[config.mk]
export PLATFORM = ihp-sg13g2
export DESIGN_NAME = pll_lock_sequencer_flat
export DESIGN_NICKNAME = d
export VERILOG_FILES = /design/src/rtl/pll_lock_sequencer_if.sv /design/src/rtl/pll_lock_sequencer.sv /design/src/flat_wrapper.sv
export SDC_FILE = /design/constraint.sdc
export NUM_CORES = 1
export LEC_CHECK = 0
export BUFFER_PORTS_ARGS = -buffer_cell sg13g2_buf_4
export CAP_MARGIN = 5
export CORE_MARGIN = 20
export CORE_UTILIZATION = 50
export DETAILED_ROUTE_END_ITERATION = 7
export PLACE_DENSITY = 0.81
export SKIP_LAST_GASP = 1
export SLEW_MARGIN = 20
export SYNTH_ARGS = -nofsm -noshare
export SYNTH_HDL_FRONTEND = slang
export SYNTH_SLANG_ARGS = --single-unit
export TNS_END_PERCENT = 50
[constraint.sdc]
create_clock -name clk_i -period 1.2 [get_ports clk_i]
set_input_delay 0.06 -clock clk_i [delete_from_list [all_inputs] [get_ports clk_i]]
set_output_delay 0.06 -clock clk_i [all_outputs]
set_load 0.03 [all_outputs]
[src/rtl/pll_lock_sequencer_if.sv]
// pll_lock_sequencer_if: control/status bundle between the system controller and the PLL lock sequencer
// Signals: start, pll_lock (to sequencer); pll_en, ready, lock_lost, error, retry_cnt[3:0], state[2:0] (from sequencer)
// Modports: master = controller/PLL side, slave = sequencer side
interface pll_lock_sequencer_if;
    logic       start;
    logic       pll_lock;
    logic       pll_en;
    logic       ready;
    logic       lock_lost;
    logic       error;
    logic [3:0] retry_cnt;
    logic [2:0] state;
    modport master (output start, pll_lock, input pll_en, ready, lock_lost, error, retry_cnt, state);
    modport slave  (input start, pll_lock, output pll_en, ready, lock_lost, error, retry_cnt, state);
endinterface

[src/rtl/pll_lock_sequencer.sv]
// pll_lock_sequencer: drives PLL enable, qualifies a synchronized lock, retries with power-cycling, ends in sticky fault
// Ports: clk_i controller clock; rst_i synchronous active-high reset;
//        ctl (slave): start level request, pll_lock async lock in; pll_en, ready, lock_lost pulse,
//        error sticky fault, retry_cnt retries used, state (OFF=0 PWRUP=1 RUN=2 BACKOFF=3 FAULT=4) out
module pll_lock_sequencer #(
    parameter int SYNC_STAGES   = 2,
    parameter int STABLE_CYCLES = 16,
    parameter int LOCK_TIMEOUT  = 1024,
    parameter int OFF_CYCLES    = 8,
    parameter int MAX_RETRIES   = 3
) (
    input  logic                 clk_i,
    input  logic                 rst_i,
    pll_lock_sequencer_if.slave  ctl
);
    localparam int TW = $clog2(LOCK_TIMEOUT + 1);
    localparam int OW = $clog2(OFF_CYCLES + 1);
    localparam logic [TW-1:0] T_LAST = TW'(LOCK_TIMEOUT - 1);
    localparam logic [TW-1:0] S_LAST = TW'(STABLE_CYCLES - 1);
    localparam logic [OW-1:0] O_LAST = OW'(OFF_CYCLES - 1);
    localparam logic [3:0]    R_MAX  = 4'(MAX_RETRIES);

    if (SYNC_STAGES < 2 || SYNC_STAGES > 4 || STABLE_CYCLES < 1 || STABLE_CYCLES >= LOCK_TIMEOUT ||
        OFF_CYCLES < 1 || MAX_RETRIES < 0 || MAX_RETRIES > 15) begin : g_bad_params
        $fatal(1, "%m: illegal pll_lock_sequencer parameters");
    end

    typedef enum logic [2:0] {OFF = 3'd0, PWRUP = 3'd1, RUN = 3'd2, BACKOFF = 3'd3, FAULT = 3'd4} state_t;

    state_t                 state_q;
    logic [SYNC_STAGES-1:0] sync_q;
    logic [TW-1:0]          timer_q, stab_q;
    logic [OW-1:0]          off_q;
    logic [3:0]             retry_q;
    logic                   pll_en_q, ready_q, lock_lost_q, error_q;
    logic                   lock_s, stab_done, leave;

    assign lock_s    = sync_q[SYNC_STAGES-1];
    // Stable completion in the timeout cycle takes precedence over the timeout.
    assign stab_done = state_q == PWRUP && lock_s && stab_q == S_LAST;
    assign leave     = state_q == PWRUP ? !stab_done && timer_q == T_LAST : state_q == RUN && !lock_s;

    always_ff @(posedge clk_i) begin
        if (rst_i) begin
            state_q     <= OFF;
            sync_q      <= '0;
            timer_q     <= '0;
            stab_q      <= '0;
            off_q       <= '0;
            retry_q     <= '0;
            pll_en_q    <= 1'b0;
            ready_q     <= 1'b0;
            lock_lost_q <= 1'b0;
            error_q     <= 1'b0;
        end else begin
            sync_q      <= {sync_q[SYNC_STAGES-2:0], ctl.pll_lock};
            lock_lost_q <= 1'b0;
            if (!ctl.start) begin
                state_q  <= OFF;
                timer_q  <= '0;
                stab_q   <= '0;
                off_q    <= '0;
                retry_q  <= '0;
                pll_en_q <= 1'b0;
                ready_q  <= 1'b0;
                error_q  <= 1'b0;
            end else if (leave) begin
                // Retry decision: power-cycle via BACKOFF or give up once the budget is spent.
                state_q     <= retry_q == R_MAX ? FAULT : BACKOFF;
                retry_q     <= retry_q == R_MAX ? retry_q : retry_q + 1'b1;
                error_q     <= retry_q == R_MAX;
                lock_lost_q <= state_q == RUN;
                pll_en_q    <= 1'b0;
                ready_q     <= 1'b0;
                off_q       <= '0;
            end else begin
                case (state_q)
                    OFF: begin
                        state_q  <= PWRUP;
                        pll_en_q <= 1'b1;
                        timer_q  <= '0;
                        stab_q   <= '0;
                    end
                    PWRUP: begin
                        timer_q <= timer_q + 1'b1;
                        stab_q  <= lock_s ? stab_q + 1'b1 : '0;
                        if (stab_done) begin
                            state_q <= RUN;
                            ready_q <= 1'b1;
                            retry_q <= '0;
                        end
                    end
                    BACKOFF: begin
                        off_q <= off_q + 1'b1;
                        if (off_q == O_LAST) begin
                            state_q  <= PWRUP;
                            pll_en_q <= 1'b1;
                            timer_q  <= '0;
                            stab_q   <= '0;
                        end
                    end
                    default: ;
                endcase
            end
        end
    end

    assign ctl.state     = state_q;
    assign ctl.pll_en    = pll_en_q;
    assign ctl.ready     = ready_q;
    assign ctl.lock_lost = lock_lost_q;
    assign ctl.error     = error_q;
    assign ctl.retry_cnt = retry_q;
endmodule

[src/flat_wrapper.sv]
// flat-port wrapper written by rule: the top's interface ports become plain ports
module pll_lock_sequencer_flat 
#(
    parameter int SYNC_STAGES   = 2,
    parameter int STABLE_CYCLES = 16,
    parameter int LOCK_TIMEOUT  = 1024,
    parameter int OFF_CYCLES    = 8,
    parameter int MAX_RETRIES   = 3
)
  (clk_i, rst_i, ctl_start, ctl_pll_lock, ctl_pll_en, ctl_ready, ctl_lock_lost, ctl_error, ctl_retry_cnt, ctl_state);
  pll_lock_sequencer_if ctl_i ();
  input  logic clk_i;
  input  logic rst_i;
  input wire logic [$bits(ctl_i.start)-1:0] ctl_start;
  input wire logic [$bits(ctl_i.pll_lock)-1:0] ctl_pll_lock;
  output wire logic [$bits(ctl_i.pll_en)-1:0] ctl_pll_en;
  output wire logic [$bits(ctl_i.ready)-1:0] ctl_ready;
  output wire logic [$bits(ctl_i.lock_lost)-1:0] ctl_lock_lost;
  output wire logic [$bits(ctl_i.error)-1:0] ctl_error;
  output wire logic [$bits(ctl_i.retry_cnt)-1:0] ctl_retry_cnt;
  output wire logic [$bits(ctl_i.state)-1:0] ctl_state;
  assign ctl_i.start = ctl_start;
  assign ctl_i.pll_lock = ctl_pll_lock;
  assign ctl_pll_en = ctl_i.pll_en;
  assign ctl_ready = ctl_i.ready;
  assign ctl_lock_lost = ctl_i.lock_lost;
  assign ctl_error = ctl_i.error;
  assign ctl_retry_cnt = ctl_i.retry_cnt;
  assign ctl_state = ctl_i.state;
  pll_lock_sequencer #(.SYNC_STAGES(SYNC_STAGES), .STABLE_CYCLES(STABLE_CYCLES), .LOCK_TIMEOUT(LOCK_TIMEOUT), .OFF_CYCLES(OFF_CYCLES), .MAX_RETRIES(MAX_RETRIES)) u_core (.clk_i(clk_i), .rst_i(rst_i), .ctl(ctl_i));
endmodule
==> flow_summary_export.csv, run 1 <==
group,metric,value,unit
outcome,status,"finished with violations",
outcome,violations,"negative setup slack",
logic_synthesis,netlist_top_cells_area,"dfrbpq_1, nor3_1, o21ai_1, nand4_1, a21oi_1",
logic_synthesis,yosys_warnings,1,
timing,setup_ws,-0.158,ns
place,gp_congestion,0.500,
floorplanning,start_util,0.531,
global_routing,grt_pass1_wl,15.0,mm
timing,hold_viol,0,
floorplanning,die_h,132,µm
cts,ctsHtreeMaxLevel,3,
final_layout,drive_above_1_share,0.201,
route,drc,0,
logic_synthesis,ys_top_cells_by_count,"dfrbpq_1, nor3_1, o21ai_1",
pwr,p_leak,164,nW
final_layout,final_util,0.731,
logic_synthesis,syn_inst,273,
floorplanning,core_area,7970,µm²
place,dp.cells,400,
worst_setup_path,worstSetupStartpointType,"flip-flop",
worst_hold_path,hold_class,"in2reg",
worst_setup_path,required,1.31,ns
worst_setup_path,crit_fanout,4,
route,drt_iter0_drc,221,
timing,relSlewSlack,0.896,
final_layout,nets,431,
timing,final_max_slew_viol_count,0,
worst_setup_path,cp-end-kind,"flip-flop",
logic_synthesis,synthFlopType,"dfrbpq_1",
logic_synthesis,yosysMostFrequentCell,"dfrbpq_1",
place,dpl_worst_slack,-0.252,ns
worst_setup_path,worstRegToRegCells,7,
route,wl_metal2,4.96,mm
pwr,p_int,2.13,mW
final_layout,area_growth,37.5,%
run,max-cap-violations,0,
cts,cts_buffers,9,
final_layout,antenna_cells,0,
cts,clk_latency,0.23,ns
pwr,p_clk_frac,0.258,
route,drt-total-wl,9.38,mm
route,drtAntennaViolNets,0,
timing,setup_viol,32,
global_routing,grt-ovfl-total,0,
logic_synthesis,ys_seq_area_frac,0.451,
logic_synthesis,yosysUniqueCellTypes,33,
pwr,p_sw,0.381,mW
final_layout,layoutNonFillerInstCount,432,
place,hpwlAfterDp,6.89,mm
floorplanning,die_w,132,µm
logic_synthesis,synth_top_area_cell,"dfrbpq_1",
timing,fin_crit,1.36,ns
route,vias,2545,
worst_hold_path,min_from,"ctl_start",
logic_synthesis,synth_top_cell_area_share,0.451,
route,vias_per_cell,5.89,
pwr,switching_share,0.152,
route,wire_per_inst,21.7,µm
pwr,power_frac_comb,0.039,
worst_setup_path,critical_path_class,"reg2reg",
floorplanning,die-area,17400,µm²
global_routing,antenna_found_initial,0,
pwr,power_density,432,nW/µm²
logic_synthesis,netlist_area,4230,µm²
final_layout,stdcell_area,5820,µm²
route,dr_wl_metal3,3.62,mm
cts,cts_num_sinks,39,
cts,root_buffer,"buf_4",
final_layout,nFillCells,386,
worst_setup_path,r2r_slack,-0.16,ns
timing,skew,0.00902,ns
route,dr.pass1.iters,4,
timing,drv_fanout,0,
floorplanning,rows,23,
worst_hold_path,hold_depth,3,
logic_synthesis,syn_area_per_cell,15.5,µm²
timing,worstMarginPinSlew,0.261,ns
pwr,finalPower,2.51,mW
timing,rsz0062_at_grt,"true",
global_routing,grt_max_degree,9,
floorplanning,io_pins,15,
floorplanning,nWellTaps,0,
logic_synthesis,synth_seq_cells,39,
route,wl_metal4,793,µm
cts,tritoncts,"built",
pwr,p_seq_frac,0.702,
worst_setup_path,reg2reg_from,"u_core.stab_q[7]",
worst_setup_path,worstReg2RegEnd,"u_core.stab_q[5]",
pwr,peakVddDrop,0.00313,V
cts,clockBufferDepth,2,
worst_hold_path,worstHoldEndpoint,"u_core.ctl.lock_lost",
global_routing,track_usage,0.0763,
timing,fin_crit_sh,1.13,
place,port_buffers,14,
place,placed_area,5350,µm²
worst_setup_path,arrival,1.47,ns
cts,clk_pin_slew,0.05,ns
global_routing,grt_pass1_vias,2439,
timing,timing.fmax,0.737,GHz
per-layer routing:
| metal | vias up | global-route usage | part of all wire |
|---|---|---|---|
| Metal1 | 1302 | - | - |
| Metal2 | 1121 | 0.216 | 0.53 |
| Metal3 | 122 | 0.101 | 0.39 |
| Metal4 | 0 | 0.00351 | 0.085 |
| Metal5 | - | 0 | 0 |
how the worst max path moves through the flow:
| stage | start | end | slack, ns |
|---|---|---|---|
| 2_1_floorplan | u_core.timer_q[0] | u_core.ctl.retry_cnt[2] | -0.07 |
| 3_3_place_gp | u_core.timer_q[7] | u_core.timer_q[3] | -0.17 |
| 3_5_place_dp | u_core.timer_q[6] | u_core.timer_q[3] | -0.25 |
| 4_1_cts | u_core.stab_q[2] | u_core.stab_q[2] | -0.08 |
| 5_1_grt | u_core.stab_q[7] | u_core.stab_q[5] | -0.19 |
| 6_report | u_core.stab_q[7] | u_core.stab_q[5] | -0.16 |
cell usage in the layout (no fill, tap or decap), types with 3 or more instances in the layout:
cell type	count
a21o_1	3
a21oi_1	15
a221oi_1	9
and2_1	5
and3_1	3
buf_1	82
buf_2	21
buf_4	28
buf_8	6
dfrbpq_1	30
dfrbpq_2	9
inv_1	19
mux2_1	7
nand2_1	15
nand2b_1	5
nand3_1	11
nand3b_1	6
nand4_1	15
nor2_1	9
nor2b_1	4
nor3_1	24
nor3_2	11
nor4_1	3
nor4_2	4
o21ai_1	21
or2_1	3
or3_1	5
tiehi	39
xor2_1	3
worst max-delay path: stages (launching register included):
cell and delay (ns):
dfrbpq_2 0.19, or4_1 0.23, nor4_2 0.19, nor4_2 0.07
buf_2 0.11, buf_2 0.09, nor4_2 0.14, mux2_1 0.20
registers in the layout, summed over array words and instances, names as in the netlist:
name	count
u_core.stab_q	11
u_core.off_q	4
u_core.ctl.lock_lost	1
u_core.ctl.error	1
u_core.sync_q	2
u_core.ctl.retry_cnt	4
u_core.ctl.state	3
u_core.ctl.pll_en	1
u_core.timer_q	11
u_core.ctl.ready	1
area by class of cell:
class | instances | area [µm²] | area share
Clock buffer | 15 | 174 | 0.0299
Clock inverter | 1 | 5.44 | 0.000935
Inverter | 18 | 98.0 | 0.0168
Multi-Input combinational cell | 196 | 2140 | 0.368
Sequential cell | 39 | 1930 | 0.331
Tie cell | 39 | 283 | 0.0486
Timing Repair Buffer | 124 | 1190 | 0.205
power groups by stage:
stage	clock network (mW)	registers [mW]	logic, mW
floorplan	0	1.79	0.0471
finish	0.649	1.77	0.0992
global route	0.723	1.76	0.109
CTS	0.665	1.77	0.0935
global placement	0	1.79	0.0864
detailed placement	0	1.79	0.0892
cells by family (layout without fill, tap and decap cells):
family | after synthesis | count (layout) | synth area share
AOI/OAI and AO/OA | 51 | 51 | 0.124
xor gates and xnor gates | 5 | 5 | 0.0171
buffers and inverters | 37 | 158 | 0.0698
DFF | 39 | 39 | 0.451
muxes | 7 | 7 | 0.0300
other | 1 | 39 | 0.00171
and+or+nand+nor | 133 | 133 | 0.306
stage by stage:
stage | hold slack [ns] | setup TNS (ns)
after floorplan | 0.113 | -0.623
after global placement | 0.196 | -2.56
after detailed placement | 0.198 | -4.00
after CTS | 0.160 | -1.26
after global routing | 0.149 | -4.56
final | 0.160 | -2.06
timing repair:
item	4_1_cts	5_1_grt
hold buffers	2	0
setup buffers	10	4
pin swaps	15	11
hold endpoints to repair	2	0
gates resized for setup	11	20
setup endpoints to repair	35	37
(Power assumes the default switching activity.)
==> inputs of run 2 (changes only) <==
Settings changed: ABC_AREA set to 1, PLACE_DENSITY 0.81 to 0.82.
==> run 2 against run 1 <==
  * Die area decreased by 11%
  * Final area decreased by 12%
  * Flip-flop and latch count unchanged
  * Critical path type unchanged
  * Area after synthesis decreased by 15%
  * Worst setup slack got worse by 0.063 ns
  * Combinational power decreased by 18%
  * Clock-buffer cell count unchanged
  * Wire length decreased by 25%
  * The run still ends with negative setup slack unresolved
  * Register-to-register slack got worse by 0.06 ns
  * Via count decreased by 22%
==> flow_summary_export.csv, run 2 <==
group,metric,value,unit
logic_synthesis,ys_top_cells_by_count,"dfrbpq_1, nor2_1, inv_1",
route,drt_iter0_drc,108,
final_layout,layout_commonest_cell,"buf_1",
place,gp_congestion,0.469,
global_routing,grt_pass1_wl,10.7,mm
worst_setup_path,arrival,1.52,ns
final_layout,nFillCells,293,
logic_synthesis,yosysMostFrequentCell,"dfrbpq_1",
worst_setup_path,cp_cell_sequence,"nand2_2 -> nor3_2 -> nand4_1 -> nor3_2 -> nand4_1 -> buf_2 -> nand2_2 -> buf_1 -> inv_2 -> nand2_2 -> buf_8 -> nor2_1",
timing,drv_fanout,0,
logic_synthesis,yosysUniqueCellTypes,25,
floorplanning,rows,21,
worst_setup_path,crit_start,"u_core.timer_q[1]",
cts,cts_buffers,9,
cts,clk_pin_slew,0.04,ns
pwr,finalPower,2.48,mW
timing,setup_viol,37,
timing,fin_crit_sh,1.18,
outcome,violations,"negative setup slack",
global_routing,grt-ovfl-total,0,
floorplanning,die_h,125,µm
cts,clk_latency,0.22,ns
route,dr_wl_metal3,2.68,mm
timing,worstMarginPinSlew,0.193,ns
route,wl_metal2,3.98,mm
final_layout,seqCellArea,1920,µm²
cts,cts_num_sinks,39,
place,port_buffers,14,
pwr,p_leak,130,nW
pwr,peakVddDrop,0.00455,V
worst_setup_path,worstReg2RegEnd,"u_core.off_q[3]",
global_routing,track_usage,0.0600,
logic_synthesis,synth_top_area_cell,"dfrbpq_1",
final_layout,multi_input_area,1620,µm²
timing,relSlewSlack,0.923,
worst_hold_path,hold_class,"in2reg",
cts,clockBufferDepth,2,
worst_setup_path,crit_fanout,5,
floorplanning,core_area,6710,µm²
worst_setup_path,r2r_slack,-0.22,ns
route,wire_per_inst,18.7,µm
logic_synthesis,netlist_top_cells_area,"dfrbpq_1, nor2_1, a21oi_1, nand2_1, inv_1",
global_routing,grt_pass1_vias,1913,
place,dp.cells,335,
route,drt-total-wl,7.04,mm
logic_synthesis,synthFlopType,"dfrbpq_1",
cts,root_buffer,"buf_4",
floorplanning,start_util,0.536,
worst_setup_path,slowest_stage,"dfrbpq_2",
run,max-cap-violations,0,
timing,skew,0.00494,ns
final_layout,antenna_cells,0,
pwr,power_density,487,nW/µm²
logic_synthesis,synth_top_cell_area_share,0.531,
route,vias_per_cell,5.27,
worst_setup_path,crit_top_cell,"nand2_2",
logic_synthesis,yosys_warnings,1,
outcome,status,"finished with violations",
worst_setup_path,worstSetupPathDepth,12,
floorplanning,nWellTaps,0,
timing,hold_viol,0,
logic_synthesis,syn_inst,235,
final_layout,layoutNonFillerInstCount,377,
worst_setup_path,critical_path.max_stage_delay,0.19,ns
timing,fin_crit,1.42,ns
timing,setup_ws,-0.221,ns
floorplanning,die_w,125,µm
global_routing,antenna_found_initial,0,
worst_setup_path,required,1.30,ns
route,drtAntennaViolNets,0,
worst_setup_path,worstSetupStartpointType,"flip-flop",
cts,ctsHtreeMaxLevel,3,
worst_setup_path,crit_end,"u_core.off_q[3]",
route,dr.pass1.iters,4,
final_layout,drive_above_1_share,0.252,
logic_synthesis,ys_seq_area_frac,0.531,
place,hpwlAfterDp,4.53,mm
floorplanning,io_pins,15,
worst_setup_path,critPathBufInv,4,
route,routed.top_layer,"Metal4",
timing,rsz0062_at_grt,"true",
logic_synthesis,netlist_area,3600,µm²
route,drc,0,
logic_synthesis,syn_area_per_cell,15.3,µm²
worst_setup_path,worstRegToRegCells,12,
cts,tritoncts,"built",
final_layout,nets,376,
final_layout,largest_registers,"u_core.stab_q: 11 flops, u_core.timer_q: 11 flops",
route,vias,1988,
worst_setup_path,critical_path_class,"reg2reg",
final_layout,final_cell_mix,"buf_1, tiehi, dfrbpq_1",
worst_setup_path,cp-end-kind,"flip-flop",
timing,final_max_slew_viol_count,0,
logic_synthesis,synth_seq_cells,39,
floorplanning,die-area,15600,µm²
place,dpl_worst_slack,-0.168,ns
global_routing,grt_max_degree,9,
final_layout,area_growth,41.9,%
route,wl_metal4,371,µm
worst_setup_path,crit_family,"simple AND/OR/NAND/NOR gates",
timing,timing.fmax,0.704,GHz
worst_setup_path,reg2reg_from,"u_core.timer_q[1]",
run 2: changes by cell type after synthesis, moves of 7 or more:
cell      change
inv_1        +12
a221oi_1      -9
nor2b_1       +8
nor2_1       +23
mux2_1        -7
buf_1        -10
a21oi_1       +8
nand4_1      -11
nor3_1       -18
nand2_1      +11
o21ai_1      -16
run 2: stage by stage:
stage          hold WS, ns   util  area, µm²  setup TNS [ns]
3_3_place_gp         0.195  0.662       4440           -1.78
4_1_cts              0.191  0.732       4910           -3.23
6_report             0.211  0.761       5100           -5.80
5_1_grt              0.207  0.761       5100           -9.90
3_5_place_dp         0.197  0.662       4440           -3.09
2_1_floorplan        0.113      -       3910           -4.12
run 2: repair_timing:
item                                   CTS  global route
setup endpoints to repair               37            37
setup buffers                           15            11
endpoints found under the hold margin    2             0
pin swaps                                9             7
hold buffers                             2             0
gates cloned                             0             0
gates resized for setup                 28            22
run 2: cell type report:
type / instances / area share
flip-flops and latches: 39 / 0.377
clock buffers: 15 / 0.0341
repair buffers: 93 / 0.181
inverters: 31 / 0.0352
clock inverters: 1 / 0.00107
tie cells: 39 / 0.0555
multi-input cells: 159 / 0.317
run 2: logic make-up (layout without fill, tap and decap cells):
| family | Yosys count | after routing | synth area share |
|---|---|---|---|
| xor gates and xnor gates | 6 | 6 | 0.0242 |
| and+or+nand+nor | 120 | 120 | 0.287 |
| other | 1 | 39 | 0.00202 |
| AOI/OAI and AO/OA | 33 | 33 | 0.0847 |
| buffers and inverters | 36 | 140 | 0.0706 |
| DFF | 39 | 39 | 0.531 |
run 2: how the worst min path moves through the flow:
stage               startpoint                 endpoint  slack, ns  cells past startpoint
finish               ctl_start  u_core.ctl.retry_cnt[2]       0.21                      5
detailed placement       rst_i         u_core.sync_q[1]       0.20                      2
global route         ctl_start  u_core.ctl.retry_cnt[2]       0.21                      5
floorplan                rst_i         u_core.sync_q[0]       0.11                      1
CTS                  ctl_start  u_core.ctl.retry_cnt[2]       0.19                      5
global placement         rst_i         u_core.sync_q[1]       0.20                      2
run 2: layer usage:
layer   vias up  global-route usage
Metal5        -                   0
Metal4        0            0.000903
Metal3       71              0.0885
Metal2      884               0.160
Metal1     1033                   -
run 2: tightest hold or removal path, delay by kind of cell:
family,cells,cell delay [ns]
simple gates,3,0.17
buf+inv,2,0.17
run 2: report_power, final:
group	switching, mW	internal, mW
Clock	0.303	0.333
Sequential	0.00178	1.76
Combinational	0.0506	0.0306
Total	0.356	2.13
==> inputs of run 3 (changes only) <==
Settings changed: TNS_END_PERCENT 50 to not set.
==> run 3 against run 2 <==
  * The flow still finishes with violations (negative setup slack)
  * Via count is 4.0% lower
  * Wire length is 1.0% higher
  * Die area stayed put
  * Worst hold slack worse by 0.0084 ns
  * Highest routed layer unchanged
  * Critical path type unchanged
  * Final cell count is 0.27% higher
  * Maximum frequency is 1.3% higher
==> flow_summary_export.csv, run 3 (synthesis results as in run 2) <==
group,metric,value,unit
outcome,status,"finished with violations",
outcome,violations,"negative setup slack",
global_routing,track_usage,0.0642,
pwr,switching_share,0.146,
cts,root_buffer,"buf_4",
route,drt-total-wl,7.11,mm
route,drtAntennaViolNets,0,
pwr,p_clk_frac,0.259,
timing,whs,0.202,ns
final_layout,area_growth,45.0,%
place,dp.cells,333,
route,vias_per_cell,5.05,
route,dr.pass1.iters,4,
final_layout,nets,377,
global_routing,antenna_found_initial,0,
timing,relSlewSlack,0.924,
final_layout,nFillCells,291,
floorplanning,core_area,6710,µm²
global_routing,grt_pass1_vias,1977,
floorplanning,die_w,125,µm
timing,hold_viol,0,
final_layout,layout_commonest_cell,"buf_1",
run,max-cap-violations,0,
route,drc,0,
timing,final_max_slew_viol_count,0,
place,placed_area,4440,µm²
timing,drv_fanout,0,
cts,clk_latency,0.22,ns
place,gp_congestion,0.490,
pwr,p_int,2.12,mW
route,drt_iter0_drc,117,
cts,ctsHtreeMaxLevel,3,
worst_hold_path,hold_class,"in2reg",
worst_setup_path,worstSetupStartpointType,"flip-flop",
pwr,p_sw,0.363,mW
worst_setup_path,cp-end-kind,"flip-flop",
timing,rsz0062_at_grt,"true",
pwr,power_frac_comb,0.032,
final_layout,stdcell_area,5210,µm²
pwr,power_density,477,nW/µm²
final_layout,antenna_cells,0,
place,port_buffers,14,
global_routing,grt_max_degree,9,
global_routing,grt-ovfl-total,0,
route,wl_metal4,361,µm
worst_setup_path,required,1.29,ns
timing,worstMarginPinSlew,0.191,ns
timing,timing.fmax,0.713,GHz
place,dpl_worst_slack,-0.191,ns
cts,clockBufferDepth,2,
cts,tritoncts,"built",
final_layout,layoutNonFillerInstCount,378,
global_routing,grt_pass1_wl,11.4,mm
final_layout,drive_above_1_share,0.291,
route,wl_metal2,4.17,mm
route,wire_per_inst,18.8,µm
timing,fin_crit,1.40,ns
worst_setup_path,r2r_slack,-0.20,ns
floorplanning,io_pins,15,
cts,cts_buffers,9,
timing,skew,0.00502,ns
floorplanning,start_util,0.536,
worst_setup_path,arrival,1.49,ns
pwr,peakVddDrop,0.00654,V
timing,fin_crit_sh,1.17,
place,hpwlAfterDp,4.69,mm
cts,cts_num_sinks,39,
pwr,finalPower,2.49,mW
route,vias,1909,
timing,setup_viol,37,
final_layout,largest_registers,"u_core.stab_q: 11 flops, u_core.timer_q: 11 flops",
final_layout,final_util,0.778,
worst_setup_path,crit_fanout,6,
floorplanning,rows,21,
final_layout,multi_input_area,1680,µm²
final_layout,final_cell_mix,"buf_1, tiehi, dfrbpq_1",
final_layout,seqCellArea,1930,µm²
timing,fin_setup_tns,-5.37,ns
floorplanning,die_h,125,µm
floorplanning,nWellTaps,0,
pwr,p_seq_frac,0.710,
route,dr_wl_metal3,2.58,mm
cts,clk_pin_slew,0.04,ns
timing,setup_ws,-0.203,ns
worst_setup_path,critical_path_class,"reg2reg",
pwr,p_leak,127,nW
floorplanning,die-area,15600,µm²
-- run 3: cell count changes in the layout (fill, tap and decap cells not counted), sizes merged --
cell and delta:
buf +1
-- run 3: layout make-up --
type	instances	area share
Clock buffer	15	0.0334
Clock inverter	1	0.00104
Inverter	31	0.0358
Multi-Input combinational cell	159	0.322
Sequential cell	39	0.369
Tie cell	39	0.0543
Timing Repair Buffer	94	0.184
-- run 3: path summary, 6_finish.rpt --
path | start | endpoint | cells past startpoint
min reg2reg | u_core.sync_q[0] | u_core.sync_q[1] | 1
max reg2reg | u_core.ctl.state[1] | u_core.off_q[2] | 13
max | u_core.ctl.state[1] | u_core.off_q[2] | 13
min | ctl_start | u_core.stab_q[10] | 5
-- run 3: power groups by stage --
stage	clock, mW	sequential [mW]	combinational [mW]
floorplan	0	1.79	0.0389
global placement	0	1.79	0.0645
detailed placement	0	1.79	0.0665
CTS	0.653	1.76	0.0743
global route	0.705	1.76	0.0878
finish	0.643	1.77	0.0789
-- run 3: worst max-delay path, stage by stage, from the launching register on --
cell      delay (ns)
dfrbpq_2        0.19
inv_1           0.04
nand3_1         0.14
nor2_2          0.11
nand2_2         0.06
nor2b_2         0.08
nor2_2          0.04
nand4_1         0.06
buf_1           0.09
nand2_2         0.10
buf_8           0.11
inv_4           0.03
nand2_2         0.11
nor3_1          0.10
-- run 3: what timing repair did --
| action | 4_1_cts | 5_1_grt |
|---|---|---|
| setup endpoints to repair | 36 | 37 |
| setup buffers | 22 | 7 |
| pin swaps | 9 | 9 |
| hold endpoints to repair | 2 | 0 |
| gates cloned | 0 | 0 |
| gates resized for setup | 47 | 19 |
| hold buffers | 2 | 0 |
-- run 3: routing by layer --
metal   track usage  share of wire  vias up
Metal1            -              -     1034
Metal2        0.175           0.59      820
Metal3       0.0897           0.36       55
Metal4      0.00331          0.051        0
Metal5            0              0        -
